**src/rtl/uart_pkg.sv**
```systemverilog
// Shared UART definitions: receiver state encoding and serial line levels
// used by both uart_rx and uart_tx.
package uart_pkg;

  typedef enum logic [2:0] {
    IDLE,
    START,
    DATA,
    STOP,
    WAIT_IDLE
  } uart_rx_state_t;

  localparam logic UART_IDLE_LEVEL  = 1'b1;
  localparam logic UART_START_LEVEL = 1'b0;
  localparam logic UART_STOP_LEVEL  = 1'b1;

endpackage

```
**src/rtl/sync_2ff.sv**
```systemverilog
// Two-flop synchronizer for a single asynchronous bit; reset value selectable.
module sync_2ff #(
  parameter logic RESET_VAL = 1'b1
) (
  input  logic clk,
  input  logic rst_n,
  input  logic i_d,
  output logic o_q
);

  logic [1:0] r_sync;

  always_ff @(posedge clk or negedge rst_n) begin
    if (!rst_n) begin
      r_sync <= {2{RESET_VAL}};
    end else begin
      r_sync <= {r_sync[0], i_d};
    end
  end

  assign o_q = r_sync[1];

endmodule

```
**src/rtl/uart_rx.sv**
```systemverilog
// UART receiver: mid-bit sampling on ce ticks, LSB first, one stop bit,
// single-cycle valid / frame-error pulses.
module uart_rx
  import uart_pkg::*;
#(
  parameter int unsigned CLKS_PER_BIT = 8,
  parameter int unsigned SIZE         = 7
) (
  input  logic          clk,
  input  logic          reset_n,
  input  logic          ce,
  input  logic          i_rx,
  output logic          o_data_valid,
  output logic [SIZE:0] o_data_byte,
  output logic          o_active,
  output logic          o_frame_error
);

  localparam int unsigned TICK_W = $clog2(CLKS_PER_BIT);
  localparam int unsigned IDX_W  = $clog2(SIZE + 1);

  localparam logic [TICK_W-1:0] HALF_M1  = TICK_W'(CLKS_PER_BIT / 2 - 1);
  localparam logic [TICK_W-1:0] FULL_M1  = TICK_W'(CLKS_PER_BIT - 1);
  localparam logic [IDX_W-1:0]  LAST_IDX = IDX_W'(SIZE);

  logic w_rx_s;

  sync_2ff #(.RESET_VAL(UART_IDLE_LEVEL)) u_sync (
    .clk   (clk),
    .rst_n (reset_n),
    .i_d   (i_rx),
    .o_q   (w_rx_s)
  );

  uart_rx_state_t    r_state, w_state_nx;
  logic [TICK_W-1:0] r_tick,  w_tick_nx;
  logic [IDX_W-1:0]  r_idx,   w_idx_nx;
  logic [SIZE:0]     r_shift, w_shift_nx;
  logic [SIZE:0]     r_data,  w_data_nx;
  logic              r_valid, w_valid_nx;
  logic              r_ferr,  w_ferr_nx;

  always_ff @(posedge clk or negedge reset_n) begin
    if (!reset_n) begin
      r_state <= IDLE;
      r_tick  <= '0;
      r_idx   <= '0;
      r_shift <= '0;
      r_data  <= '0;
      r_valid <= 1'b0;
      r_ferr  <= 1'b0;
    end else begin
      r_state <= w_state_nx;
      r_tick  <= w_tick_nx;
      r_idx   <= w_idx_nx;
      r_shift <= w_shift_nx;
      r_data  <= w_data_nx;
      r_valid <= w_valid_nx;
      r_ferr  <= w_ferr_nx;
    end
  end

  // Pulses default low every clk so they stay one cycle wide even when ce is sparse.
  always_comb begin
    w_state_nx = r_state;
    w_tick_nx  = r_tick;
    w_idx_nx   = r_idx;
    w_shift_nx = r_shift;
    w_data_nx  = r_data;
    w_valid_nx = 1'b0;
    w_ferr_nx  = 1'b0;
    if (ce) begin
      unique case (r_state)
        IDLE: begin
          if (w_rx_s == UART_START_LEVEL) begin
            w_state_nx = START;
            w_tick_nx  = '0;
          end
        end
        START: begin
          if (r_tick == HALF_M1) begin
            w_tick_nx = '0;
            if (w_rx_s == UART_START_LEVEL) begin
              w_state_nx = DATA;
              w_idx_nx   = '0;
            end else begin
              w_state_nx = IDLE;
            end
          end else begin
            w_tick_nx = r_tick + 1'b1;
          end
        end
        DATA: begin
          if (r_tick == FULL_M1) begin
            w_tick_nx           = '0;
            w_shift_nx[r_idx]   = w_rx_s;
            if (r_idx == LAST_IDX) begin
              w_state_nx = STOP;
            end else begin
              w_idx_nx = r_idx + 1'b1;
            end
          end else begin
            w_tick_nx = r_tick + 1'b1;
          end
        end
        STOP: begin
          if (r_tick == FULL_M1) begin
            w_tick_nx = '0;
            if (w_rx_s == UART_STOP_LEVEL) begin
              w_data_nx  = r_shift;
              w_valid_nx = 1'b1;
              w_state_nx = IDLE;
            end else begin
              w_ferr_nx  = 1'b1;
              w_state_nx = WAIT_IDLE;
            end
          end else begin
            w_tick_nx = r_tick + 1'b1;
          end
        end
        WAIT_IDLE: begin
          if (w_rx_s == UART_IDLE_LEVEL) begin
            w_state_nx = IDLE;
          end
        end
        default: w_state_nx = IDLE;
      endcase
    end
  end

  assign o_active      = (r_state == START) || (r_state == DATA) || (r_state == STOP);
  assign o_data_valid  = r_valid;
  assign o_frame_error = r_ferr;
  assign o_data_byte   = r_data;

endmodule
```
**config.mk**
```make
export PLATFORM = asap7
export DESIGN_NAME = uart_rx
export DESIGN_NICKNAME = d
export VERILOG_FILES = /design/src/rtl/uart_pkg.sv /design/src/rtl/sync_2ff.sv /design/src/rtl/uart_rx.sv
export SDC_FILE = /design/constraint.sdc
export NUM_CORES = 1
export LEC_CHECK = 0
export ABC_AREA = 1
export BUFFER_PORTS_ARGS = -buffer_cell BUFx2_ASAP7_75t_R
export CAP_MARGIN = 10
export CORE_ASPECT_RATIO = 1.1
export CORE_UTILIZATION = 50
export CORNER = TC
export CTS_CLUSTER_DIAMETER = 8
export DETAILED_ROUTE_END_ITERATION = 8
export PLACE_DENSITY = 0.76
export SLEW_MARGIN = 20
export SYNTH_ARGS = -nofsm -noshare
export SYNTH_HDL_FRONTEND = slang
export SYNTH_SLANG_ARGS = --single-unit
```
**constraint.sdc**
```tcl
# times in ps, capacitances in fF
create_clock -name clk -period 340 [get_ports clk]
set_input_delay 51 -clock clk [delete_from_list [all_inputs] [get_ports clk]]
set_output_delay 51 -clock clk [all_outputs]
set_load 2 [all_outputs]
```
# Word-level counts from Yosys, hierarchy flattened
# Cells that the tools add are included.
# totals
out_inout_bits	11
reg_bits	29
inputBits	4
# classes
reduce_logical	12
order_cmp	2
addsub	2
n_eq_ne	15
n_mux	28
# ops
cell	count
2-to-1 mux 3 bit	13
one-hot mux 3 bit (5 select lines)	1
inequality test 2 bit, second input constant	7
== test 3 x 2 -> 1 bit, second input constant	3
== test 3 bit, second input constant	3
2-to-1 mux 1 bit	9
one-hot mux 3 bit (3 select lines)	1
bitwise mux 8 bit	1
AND reduction 7 bit	1
adder 3 x 1 -> 3 bit, second input constant	2
one-hot mux 3 bit (2 select lines)	1
AND reduction 3 bit	2
AND reduction 6 bit	1
less-than comparator 3 x 4 -> 1 bit, second input constant	1
AND reduction 4 bit	1
demux 1 bit (select 3 bit)	1
== test 3 x 1 -> 1 bit, second input constant	1
greater-or-equal comparator 3 x 1 -> 1 bit, second input constant	1
zero test 3 bit	1
nonzero test 3 bit	1
logical OR 1 bit	2
2-to-1 mux 2 bit	1
inequality test 2 x 1 -> 1 bit, second input constant	1
nonzero test 2 bit	1
other kinds (2)	2

# Logic depth before layout (Yosys ltp)
# Gate-level depths: netlist (run 1).
# logic_depth
word_depth	5
mapped_depth	8
depth_no_buf	7

# Cells and area by module
# From an unflattened synthesis (run 1), not the netlist that was laid out.
# hier_totals
cells_unflattened	186
area_unflattened_um2	25.500
# modules_own_cells
module	seq_area_each_um2	n_inst	area_each_um2	cells_each
uart_rx	10.235	1	24.553	181
sync_2ff	0.758	1	0.948	5

# Worst setup path before layout (run 1)
# OpenSTA, ideal clock, no wires.
# synth_path
path_kind	register -> register
from	reg r_state[1]
to	reg r_data[4], in the netlist o_data_byte[4]
setup_time_ps	26.9
arrival_ps	223.1
slack_ps	90.0
path_stages_with_launch	9
n_path_buf	2
required_time_ps	313.1
path_cell_list	DFFASRHQNx1 -> INVx3 -> NAND3x2 -> INVx2 -> AND3x1 -> BUFx6f -> BUFx12f -> NAND2x2 -> OAI21x1
# synth_between
elab_chain_cells	2
# synth_rtl
item	line_no	source
from (decl)	uart_rx.sv:35	uart_rx_state_t r_state, w_state_nx;
from (signal assigned)	uart_rx.sv:53	r_state <= w_state_nx;
== test 3 x 2 -> 1 bit	uart_rx.sv:73	unique case (r_state)
AND reduction 4 bit (no source line)	n/a	
to (signal assigned)	uart_rx.sv:57	r_data <= w_data_nx;
to (decl)	uart_rx.sv:39	logic [SIZE:0] r_data, w_data_nx;
# Every way passes these cells.
# A chain may end at the register's enable or synchronous reset.

# Final worst setup path (run 1)
# layout_path
from	reg r_state[1]
to	out o_active
# layout_between
elab_chain_cells	3
elab_cells_between_ends	5
cone_classes	3 x eq/ne; 2 x reduce/logical
# layout_rtl
item	line_no	source
== test 3 x 1 -> 1 bit / == test 3 x 2 -> 1 bit (equally long branches)	uart_rx.sv:131	assign o_active = (r_state == START) || (r_state == DATA) || (r_state == STOP);
logical OR 1 bit	uart_rx.sv:131	
logical OR 1 bit *	uart_rx.sv:131	
to (decl)	uart_rx.sv:15	output logic o_active,
# Every way passes the cells marked *; elsewhere a longest branch is shown, timed or not.

==> out/qor.yml, run 1 <==
sta:
  worst_pin_slew_ps: 106
  grt_setup_unrepaired: "false"
  finalCritPeriodShare_pct: 83.8
  layout_min_cycle_time_ps: 285
  relSlewSlack_pct: 66.9
  timing.final.hold_violations: 0
  fmax_mhz: 3510
  worst_hold_slack_ps: 15.4
  fin_skew_ps: 3.92
  tns_ps: 0
  final_max_slew_viol_count: 0
  finalSetupViolCount: 0
die:
  die_w_um: 8.96
  rows: 28
  initial_utilization_pct: 51.0
  die_area_um2: 86.5
  pin_count: 15
  core-area_um2: 52.3
  die_h_um: 9.66
setup_path:
  end_kind: "primary output"
  path_buf_inv: 1
  worstPathArrival_ps: 234
  required_ps: 289
  slowest_delay_ps: 89
  crit_family: "flip-flops"
  cp_max_fo: 4
  cp_slowest_cell: "DFFASRHQNx1"
  startpoint_type: "flop"
  worstPathCellList: "NAND2x1 > AND2x2 > BUFx2"
  worstSetupPathType: "flop to primary output"
routing:
  wire_per_inst_um: 1.29
  top_layer_used: "M5"
  vias: 1646
  drtIter0Drc: 27
  drt-vias-per-instance: 5.47
  wl_m3_um: 189
  antenna_left: 0
  dr_wl_m4_um: 37
  dr.pass1.iters: 2
  drt-m2-wl_um: 155
  drc: 0
  routed_wl_um: 388
yosys:
  yosysTopAreaCell: "DFFASRHQNx1"
  ys_seq_area_share_pct: 41.3
  ys_ff_latch: 29
  avgSynthCellArea_um2: 0.137
  netlist_top_cells_area: "DFFASRHQNx1 41%, OAI21x1 11%, NAND2x1 9.2%"
  synth.distinct_cells: 26
  synth_area_um2: 26.6
  synth_top_area_share_pct: 41.3
  ys_warn_count: 1
  syn_inst: 195
layout:
  multi_input_comb_area_um2: 12.7
  fillCellCount: 294
  drive_gt1_share_pct: 21.6
  finalNonFillerCells: 301
  nets: 248
  ff_latch_area_um2: 11.0
  final_core_util_pct: 59.4
  final_cell_mix: "35 x INVx1, 29 x DFFASRHQNx1, 29 x TIEHIx1"
  n_antenna_cell: 0
  layout_commonest_cell: "INVx1"
  area_growth_pct: 16.6
power:
  internal_power_mw: 0.199
  p_sw_share_pct: 45.7
  power_density_mw_per_mm2: 11800
  p_leak_nw: 22.2
  p_seq_share_pct: 34.2
  vdd_drop_max_mv: 2.24
  clkPwrFrac_pct: 20.9
  pwr-share-comb_pct: 44.9
  p_sw_mw: 0.168
  report.power.total_mw: 0.367
clock_tree:
  cts_sinks: 29
  cts_buffers: 5
  cts_tree: "done"
  h-tree-depth: 2
  hold_buffers: 1
  cts_max_path_buffers: 2
  cts_setup_buffers: 0
  clk_pin_slew_ps: 27
  cts_root_buf: "BUFx2"
  ctsResizeCount: 0
  clock_latency_ps: 50
run_status:
  status: "finished, final reports clean"
place:
  hpwlAfterDp_um: 316
  port_buffers: 14
  placed_cells: 291
  place_congestion: 0.524
global_route:
  first_global_vias: 1517
  grt_max_degree: 16
  grt_pass1_wl_um: 681
  grt_use_total_pct: 6.34
  grt_overflow: 0
job:
  drv_cap: 0
worst_hold_path:
  hold_path_class: "input pin to flop"
-- sequential cells by signal (all words and copies together), names as in the netlist --
name and cells:
o_data_byte 8, o_data_valid 1, o_frame_error 1, r_idx 3, r_shift 8, r_state 3, r_tick 3, u_sync.r_sync 2
-- path summary, 6_finish.rpt --
check                                           start                    endpoint  slack (ps)  depth (start not counted)
min reg2reg                u_sync.r_sync[0]$_DFF_PN1_  u_sync.r_sync[1]$_DFF_PN1_          46                          1
max                            r_state[1]$_DFFE_PN0P_                    o_active          55                          3
min in group asynchronous                     reset_n      r_state[2]$_DFFE_PN0P_          17                          2
max reg2reg                    r_state[0]$_DFFE_PN0P_  o_data_byte[3]$_DFFE_PN0P_          58                          6
min                                              i_rx  u_sync.r_sync[0]$_DFF_PN1_          15                          2
max in group asynchronous                     reset_n      r_shift[3]$_DFFE_PN0P_         253                          3
-- routing by layer --
metal  vias to the layer above  global-route usage, %
M1                         672                      -
M2                         886                   14.6
M6                           0                      0
M7                           -                      0
M3                          77                   12.3
M4                          11                   2.29
M5                           0                   1.80
-- power by group through the flow --
stage | clock network (mW) | registers, mW | logic (mW)
2_1_floorplan | 0 | 0.119 | 0.156
3_3_place_gp | 0 | 0.128 | 0.163
3_5_place_dp | 0 | 0.128 | 0.164
4_1_cts | 0.0779 | 0.126 | 0.165
5_1_grt | 0.0810 | 0.127 | 0.174
6_report | 0.0768 | 0.125 | 0.165
-- worst reg2reg max path: stages (launching register included) --
cell and delay, ps:
DFFASRHQNx1 88, INVx3 24, NAND3x2 29, INVx2 14, AND3x1 53, BUFx3 43
OAI21x1 14
-- through the flow --
step | cell area, um2 | setup WS [ps]
4_1_cts | 31.0 | 53.3
3_5_place_dp | 30.1 | 56.2
5_1_grt | 31.1 | 44.6
6_report | 31.1 | 55.1
3_3_place_gp | 30.1 | 59.3
2_1_floorplan | 27.9 | 90.0
-- kinds of logic (layout without fill, tap and decap cells) --
| group | after synthesis | count (layout) | synth area share [%] |
|---|---|---|---|
| buffers and inverters | 50 | 72 | 11.1 |
| flip-flops | 29 | 29 | 41.3 |
| AO/OA/AOI/OAI | 37 | 37 | 15.4 |
| AND/OR/NAND/NOR | 77 | 77 | 31.5 |
| XOR/XNOR | 1 | 1 | 0.602 |
| other | 1 | 29 | 0.164 |
-- synth_stat cells --
cell and instances:
AND2x2 3, AND2x4 1, AND3x1 2, AO21x1 6, AOI21x1 4, BUFx12f 1, BUFx2 1, BUFx3 4
BUFx6f 2, DFFASRHQNx1 29, INVx1 35, INVx2 5, INVx3 2, NAND2x1 28, NAND2x2 5, NAND3x1 8
NAND3x2 1, NOR2x1 11, NOR2x2 3, NOR3x1 3, OA21x2 2, OAI21x1 25, OR3x1 4, OR4x1 8
TIEHIx1 1, XNOR2x2 1
-- cell type report --
type                    count  share of cell area, %
clock buffers               8                   2.72
inverters                  42                   6.34
multi-input cells         115                   40.8
flip-flops and latches     29                   35.4
well taps                  56                   5.26
tie cells                  29                   4.08
repair buffers             22                   5.45
(Power assumes the default switching activity.)
==> run 2, diff against run 1 <==
--- a/config.mk
+++ b/config.mk
@@ -13,7 +13,7 @@
 export CORNER = TC
 export CTS_CLUSTER_DIAMETER = 8
 export DETAILED_ROUTE_END_ITERATION = 8
-export PLACE_DENSITY = 0.76
+export PLACE_DENSITY = 0.79
 export SLEW_MARGIN = 20
 export SYNTH_ARGS = -nofsm -noshare
 export SYNTH_HDL_FRONTEND = slang
==> constraint.sdc (replaced) <==
# times in ps, capacitances in fF
create_clock -name clk -period 230 [get_ports clk]
set_input_delay 34.5 -clock clk [delete_from_list [all_inputs] [get_ports clk]]
set_output_delay 34.5 -clock clk [all_outputs]
set_load 2 [all_outputs]
==> out/qor.yml, run 2 (same netlist as run 1, synthesis figures left out) <==
sta:
  worst_slack_ps: -13.0
  final_max_slew_viol_count: 0
  relSlewSlack_pct: 59.9
  fmax_mhz: 4120
  worst_pin_slew_ps: 128
  finalSetupViolCount: 23
  layout_min_cycle_time_ps: 243
  timing.final.hold_violations: 0
  grt_setup_unrepaired: "true"
  fin_skew_ps: 4.91
  finalCritPeriodShare_pct: 106
setup_path:
  end_kind: "flop"
  startpoint_type: "flop"
  worstSetupPathType: "flop to flop"
  crit_family: "simple AND/OR/NAND/NOR gates"
  worstPathCellList: "BUFx6f > BUFx6f > NOR2x2 > AND2x4 > INVx2 > NAND2x2 > OAI21x1 > NAND2x1"
  path_buf_inv: 3
  worstPathArrival_ps: 276
  slowest_delay_ps: 72
  cp_slowest_cell: "DFFASRHQNx1"
  reg2reg_slack_ps: -13
  required_ps: 263
  cp_max_fo: 5
  cp_common_cell: "BUFx6f"
  crit_start: "r_state[1]$_DFFE_PN0P_"
  r2r-start: "r_state[1]$_DFFE_PN0P_"
power:
  p_leak_nw: 31.9
  vdd_drop_max_mv: 3.58
  power_density_mw_per_mm2: 18900
clock_tree:
  clk_pin_slew_ps: 31
  cts_max_path_buffers: 2
  clock_latency_ps: 51
  cts_root_buf: "BUFx2"
  cts_sinks: 29
  cts_tree: "done"
  h-tree-depth: 2
  cts_buffers: 5
global_route:
  grt_overflow: 0
  grt_max_degree: 30
  grt_pass1_wl_um: 803
  grt_use_total_pct: 7.49
  first_global_vias: 1841
routing:
  drt-vias-per-instance: 5.64
  vias: 1911
  drtIter0Drc: 34
  drc: 0
  dr.pass1.iters: 2
  wire_per_inst_um: 1.46
  routed_wl_um: 494
  antenna_left: 0
layout:
  final_cell_mix: "32 x INVx1, 30 x BUFx3, 29 x DFFASRHQNx1, 29 x TIEHIx1, 26 x NAND2x1"
  final_core_util_pct: 69.3
  fillCellCount: 259
  layout_commonest_cell: "INVx1"
  nets: 286
  area_growth_pct: 36.0
  n_antenna_cell: 0
  drive_gt1_share_pct: 36.7
  final_area_um2: 36.2
die:
  rows: 28
  die_h_um: 9.66
  core-area_um2: 52.3
  die_area_um2: 86.5
  initial_utilization_pct: 51.0
  pin_count: 15
  die_w_um: 8.96
place:
  hpwlAfterDp_um: 341
  place_ws_ps: -9.48
  place_congestion: 0.505
  port_buffers: 14
  placed_area_um2: 31.9
job:
  drv_cap: 0
run_status:
  status: "complete, but fails checks"
  violations: "setup timing"
worst_hold_path:
  hold_path_class: "input pin to asynchronous set/reset pin"
==> run 2: layout make-up <==
class,instances,area [um2],area share (%)
tie cells,29,1.27,3.50
multi-input cells,115,13.5,37.2
flip-flops and latches,29,11.0,30.4
well taps,56,1.63,4.51
repair buffers,60,5.90,16.3
clock buffers,8,0.919,2.54
inverters,42,2.04,5.64
==> run 2: what timing repair did <==
| item | in CTS | in global routing |
|---|---|---|
| endpoints found under the setup margin | 10 | 22 |
| cloned | 0 | 1 |
| pin swaps | 19 | 13 |
| resized for setup | 10 | 10 |
| endpoints found under the hold margin | 1 | 0 |
| hold buffers | 2 | 0 |
| setup buffers | 12 | 10 |
==> run 2: final timing paths <==
path                                               to  cells past startpoint
min in group clk           u_sync.r_sync[0]$_DFF_PN1_                      3
max in group asynchronous  u_sync.r_sync[1]$_DFF_PN1_                      1
setup / recovery               r_state[0]$_DFFE_PN0P_                      8
hold reg to reg            u_sync.r_sync[1]$_DFF_PN1_                      1
setup reg to reg               r_state[0]$_DFFE_PN0P_                      8
hold / removal                o_frame_error$_DFF_PN0_                      1
==> run 2: layer usage <==
layer	global-route usage, %	vias to the layer above	wire length, um
M1	-	745	-
M6	0	0	0
M2	14.6	1064	163
M7	0	-	0
M4	2.19	16	35
M5	2.36	0	11
M3	17.0	86	283
==> run 2: power by group <==
group / total (mW) / switching, mW / internal (mW)
sequential: 0.164 / 0.0165 / 0.147
combinational: 0.400 / 0.221 / 0.179
clock: 0.122 / 0.0534 / 0.0691
==> run 2: per-stage QoR <==
stage	hold WS (ps)	instances	power, mW	setup TNS (ps)
final	0.0587	339	0.686	-157
after floorplan	7.83	223	0.408	-172
after global routing	0.316	339	0.708	-299
after global placement	40.0	307	0.491	-15.2
after detailed placement	40.1	307	0.495	-46.8
after CTS	1.19	328	0.662	-59.2
==> run 3, diff against run 2 <==
--- a/config.mk
+++ b/config.mk
@@ -11,6 +11,7 @@
 export CORE_ASPECT_RATIO = 1.1
 export CORE_UTILIZATION = 50
 export CORNER = TC
+export CTS_BUF_LIST = BUFx8_ASAP7_75t_R
 export CTS_CLUSTER_DIAMETER = 8
 export DETAILED_ROUTE_END_ITERATION = 8
 export PLACE_DENSITY = 0.79
==> out/qor.yml, run 3 (same netlist as run 1, synthesis figures left out) <==
sta:
  finalSetupViolCount: 12
  layout_min_cycle_time_ps: 237
  tns_ps: -35.8
  final_max_slew_viol_count: 0
  finalCritPeriodShare_pct: 103
  worst_slack_ps: -7.38
  fin_skew_ps: 1.91
  fmax_mhz: 4210
  timing.final.hold_violations: 0
  relSlewSlack_pct: 58.8
  grt_setup_unrepaired: "true"
  worst_pin_slew_ps: 132
power:
  p_leak_nw: 31.2
  power_density_mw_per_mm2: 19900
  vdd_drop_max_mv: 5.04
  report.power.total_mw: 0.713
routing:
  drtIter0Drc: 17
  drt-vias-per-instance: 5.62
  vias: 1866
  drc: 0
  wire_per_inst_um: 1.54
  antenna_left: 0
  dr.pass1.iters: 2
  routed_wl_um: 510
run_status:
  status: "complete, but fails checks"
  violations: "setup timing"
clock_tree:
  cts_buffers: 5
  clk_pin_slew_ps: 14
  cts_sinks: 29
  clock_latency_ps: 46
  cts_tree: "done"
  cts_max_path_buffers: 2
  cts_root_buf: "BUFx8"
  h-tree-depth: 2
setup_path:
  slowest_delay_ps: 67
  cp_slowest_cell: "DFFASRHQNx1"
  worstSetupPathType: "flop to flop"
  reg2reg_slack_ps: -7
  startpoint_type: "flop"
  cp_max_fo: 5
  required_ps: 259
  rr_endpoint: "r_state[1]$_DFFE_PN0P_"
  worstPathArrival_ps: 267
  rr_worst_depth: 8
  r2r-start: "r_state[1]$_DFFE_PN0P_"
  worstPathCellList: "BUFx6f > BUFx6f > NOR2x2 > AND2x4 > INVx2 > NAND2x2 > OAI21x1 > NAND2x1"
  end_kind: "flop"
  cp_common_cell: "BUFx6f"
global_route:
  grt_overflow: 0
  grt_use_total_pct: 7.39
  first_global_vias: 1820
  grt_pass1_wl_um: 790
  grt_max_degree: 30
layout:
  layout_commonest_cell: "INVx1"
  n_antenna_cell: 0
  final_core_util_pct: 68.7
  drive_gt1_share_pct: 34.1
  area_growth_pct: 34.8
  nets: 279
  final_cell_mix: "33 x INVx1, 29 x DFFASRHQNx1, 29 x TIEHIx1"
  final_area_um2: 35.9
die:
  die_area_um2: 86.5
  core-area_um2: 52.3
  die_h_um: 9.66
  die_w_um: 8.96
  rows: 28
  initial_utilization_pct: 51.0
  pin_count: 15
worst_hold_path:
  hold_path_class: "input pin to flop"
  whs_endpoint: "u_sync.r_sync[0]$_DFF_PN1_"
  min_path_cells: 2
  hold_start: "i_rx"
place:
  place_congestion: 0.505
  hpwlAfterDp_um: 341
  port_buffers: 14
  placed_area_um2: 31.9
  place_ws_ps: -9.48
job:
  drv_cap: 0
## run 3: changes by cell type in the layout (fill, tap and decap cells not counted), sizes merged
cell | previous run | this run
INV | 42 | 43
BUF | 68 | 60
## run 3: layout make-up
cell class                      instances  area (um2)
Clock buffer                            7        1.22
Clock inverter                          1      0.0583
Fill cell                             228        16.4
Inverter                               42        2.01
Multi-Input combinational cell        115        13.4
Sequential cell                        29        11.0
Tap cell                               56        1.63
Tie cell                               29        1.27
Timing Repair Buffer                   53        5.34
## run 3: per-stage QoR
stage	std cells	hold WS [ps]
2_1_floorplan	223	7.83
3_3_place_gp	307	40.0
3_5_place_dp	307	40.1
4_1_cts	325	5.66
5_1_grt	332	4.95
6_report	332	5.94
## run 3: per-layer routing
layer	up-vias	wire length (um)	global-route usage [%]
M5	0	12	2.21
M6	0	0	0
M7	-	0	0
M1	731	-	-
M3	84	299	17.3
M4	15	36	2.04
M2	1036	161	14.0
## run 3: worst max-delay path, delay by kind of cell, from the launching register on
| family | cells | cell delay, ps |
|---|---|---|
| AO/OA/AOI/OAI | 1 | 15 |
| AND/OR/NAND/NOR | 4 | 81 |
| buffers and inverters | 3 | 55 |
| flip-flops | 1 | 67 |
## run 3: worst max path at each step
| stage | start | to | slack [ps] | cells past startpoint |
|---|---|---|---|---|
| after floorplan | r_state[1]$_DFFE_PN0P_ | o_data_byte[4]$_DFFE_PN0P_ | -18 | 8 |
| after global placement | r_state[1]$_DFFE_PN0P_ | r_state[0]$_DFFE_PN0P_ | -6 | 8 |
| after detailed placement | r_tick[1]$_DFFE_PN0P_ | r_shift[3]$_DFFE_PN0P_ | -9 | 6 |
| after CTS | r_tick[1]$_DFFE_PN0P_ | r_shift[3]$_DFFE_PN0P_ | -6 | 6 |
| after global routing | r_state[1]$_DFFE_PN0P_ | r_state[1]$_DFFE_PN0P_ | -12 | 8 |
| final | r_state[1]$_DFFE_PN0P_ | r_state[1]$_DFFE_PN0P_ | -7 | 8 |
## run 3: power breakdown
| part | total, mW | switching, mW | leakage [nW] | internal, mW |
|---|---|---|---|---|
| combinational | 0.389 | 0.217 | 24.5 | 0.172 |
| sequential | 0.165 | 0.0165 | 5.02 | 0.149 |
| clock | 0.159 | 0.0551 | 1.72 | 0.104 |
## run 3: what timing repair did
action / CTS / global route
hold endpoints to repair: 1 / 0
resized for setup: 9 / 9
cloned: 0 / 1
pin swaps: 10 / 8
setup endpoints to repair: 10 / 20
setup buffers: 10 / 6
hold buffers: 1 / 0
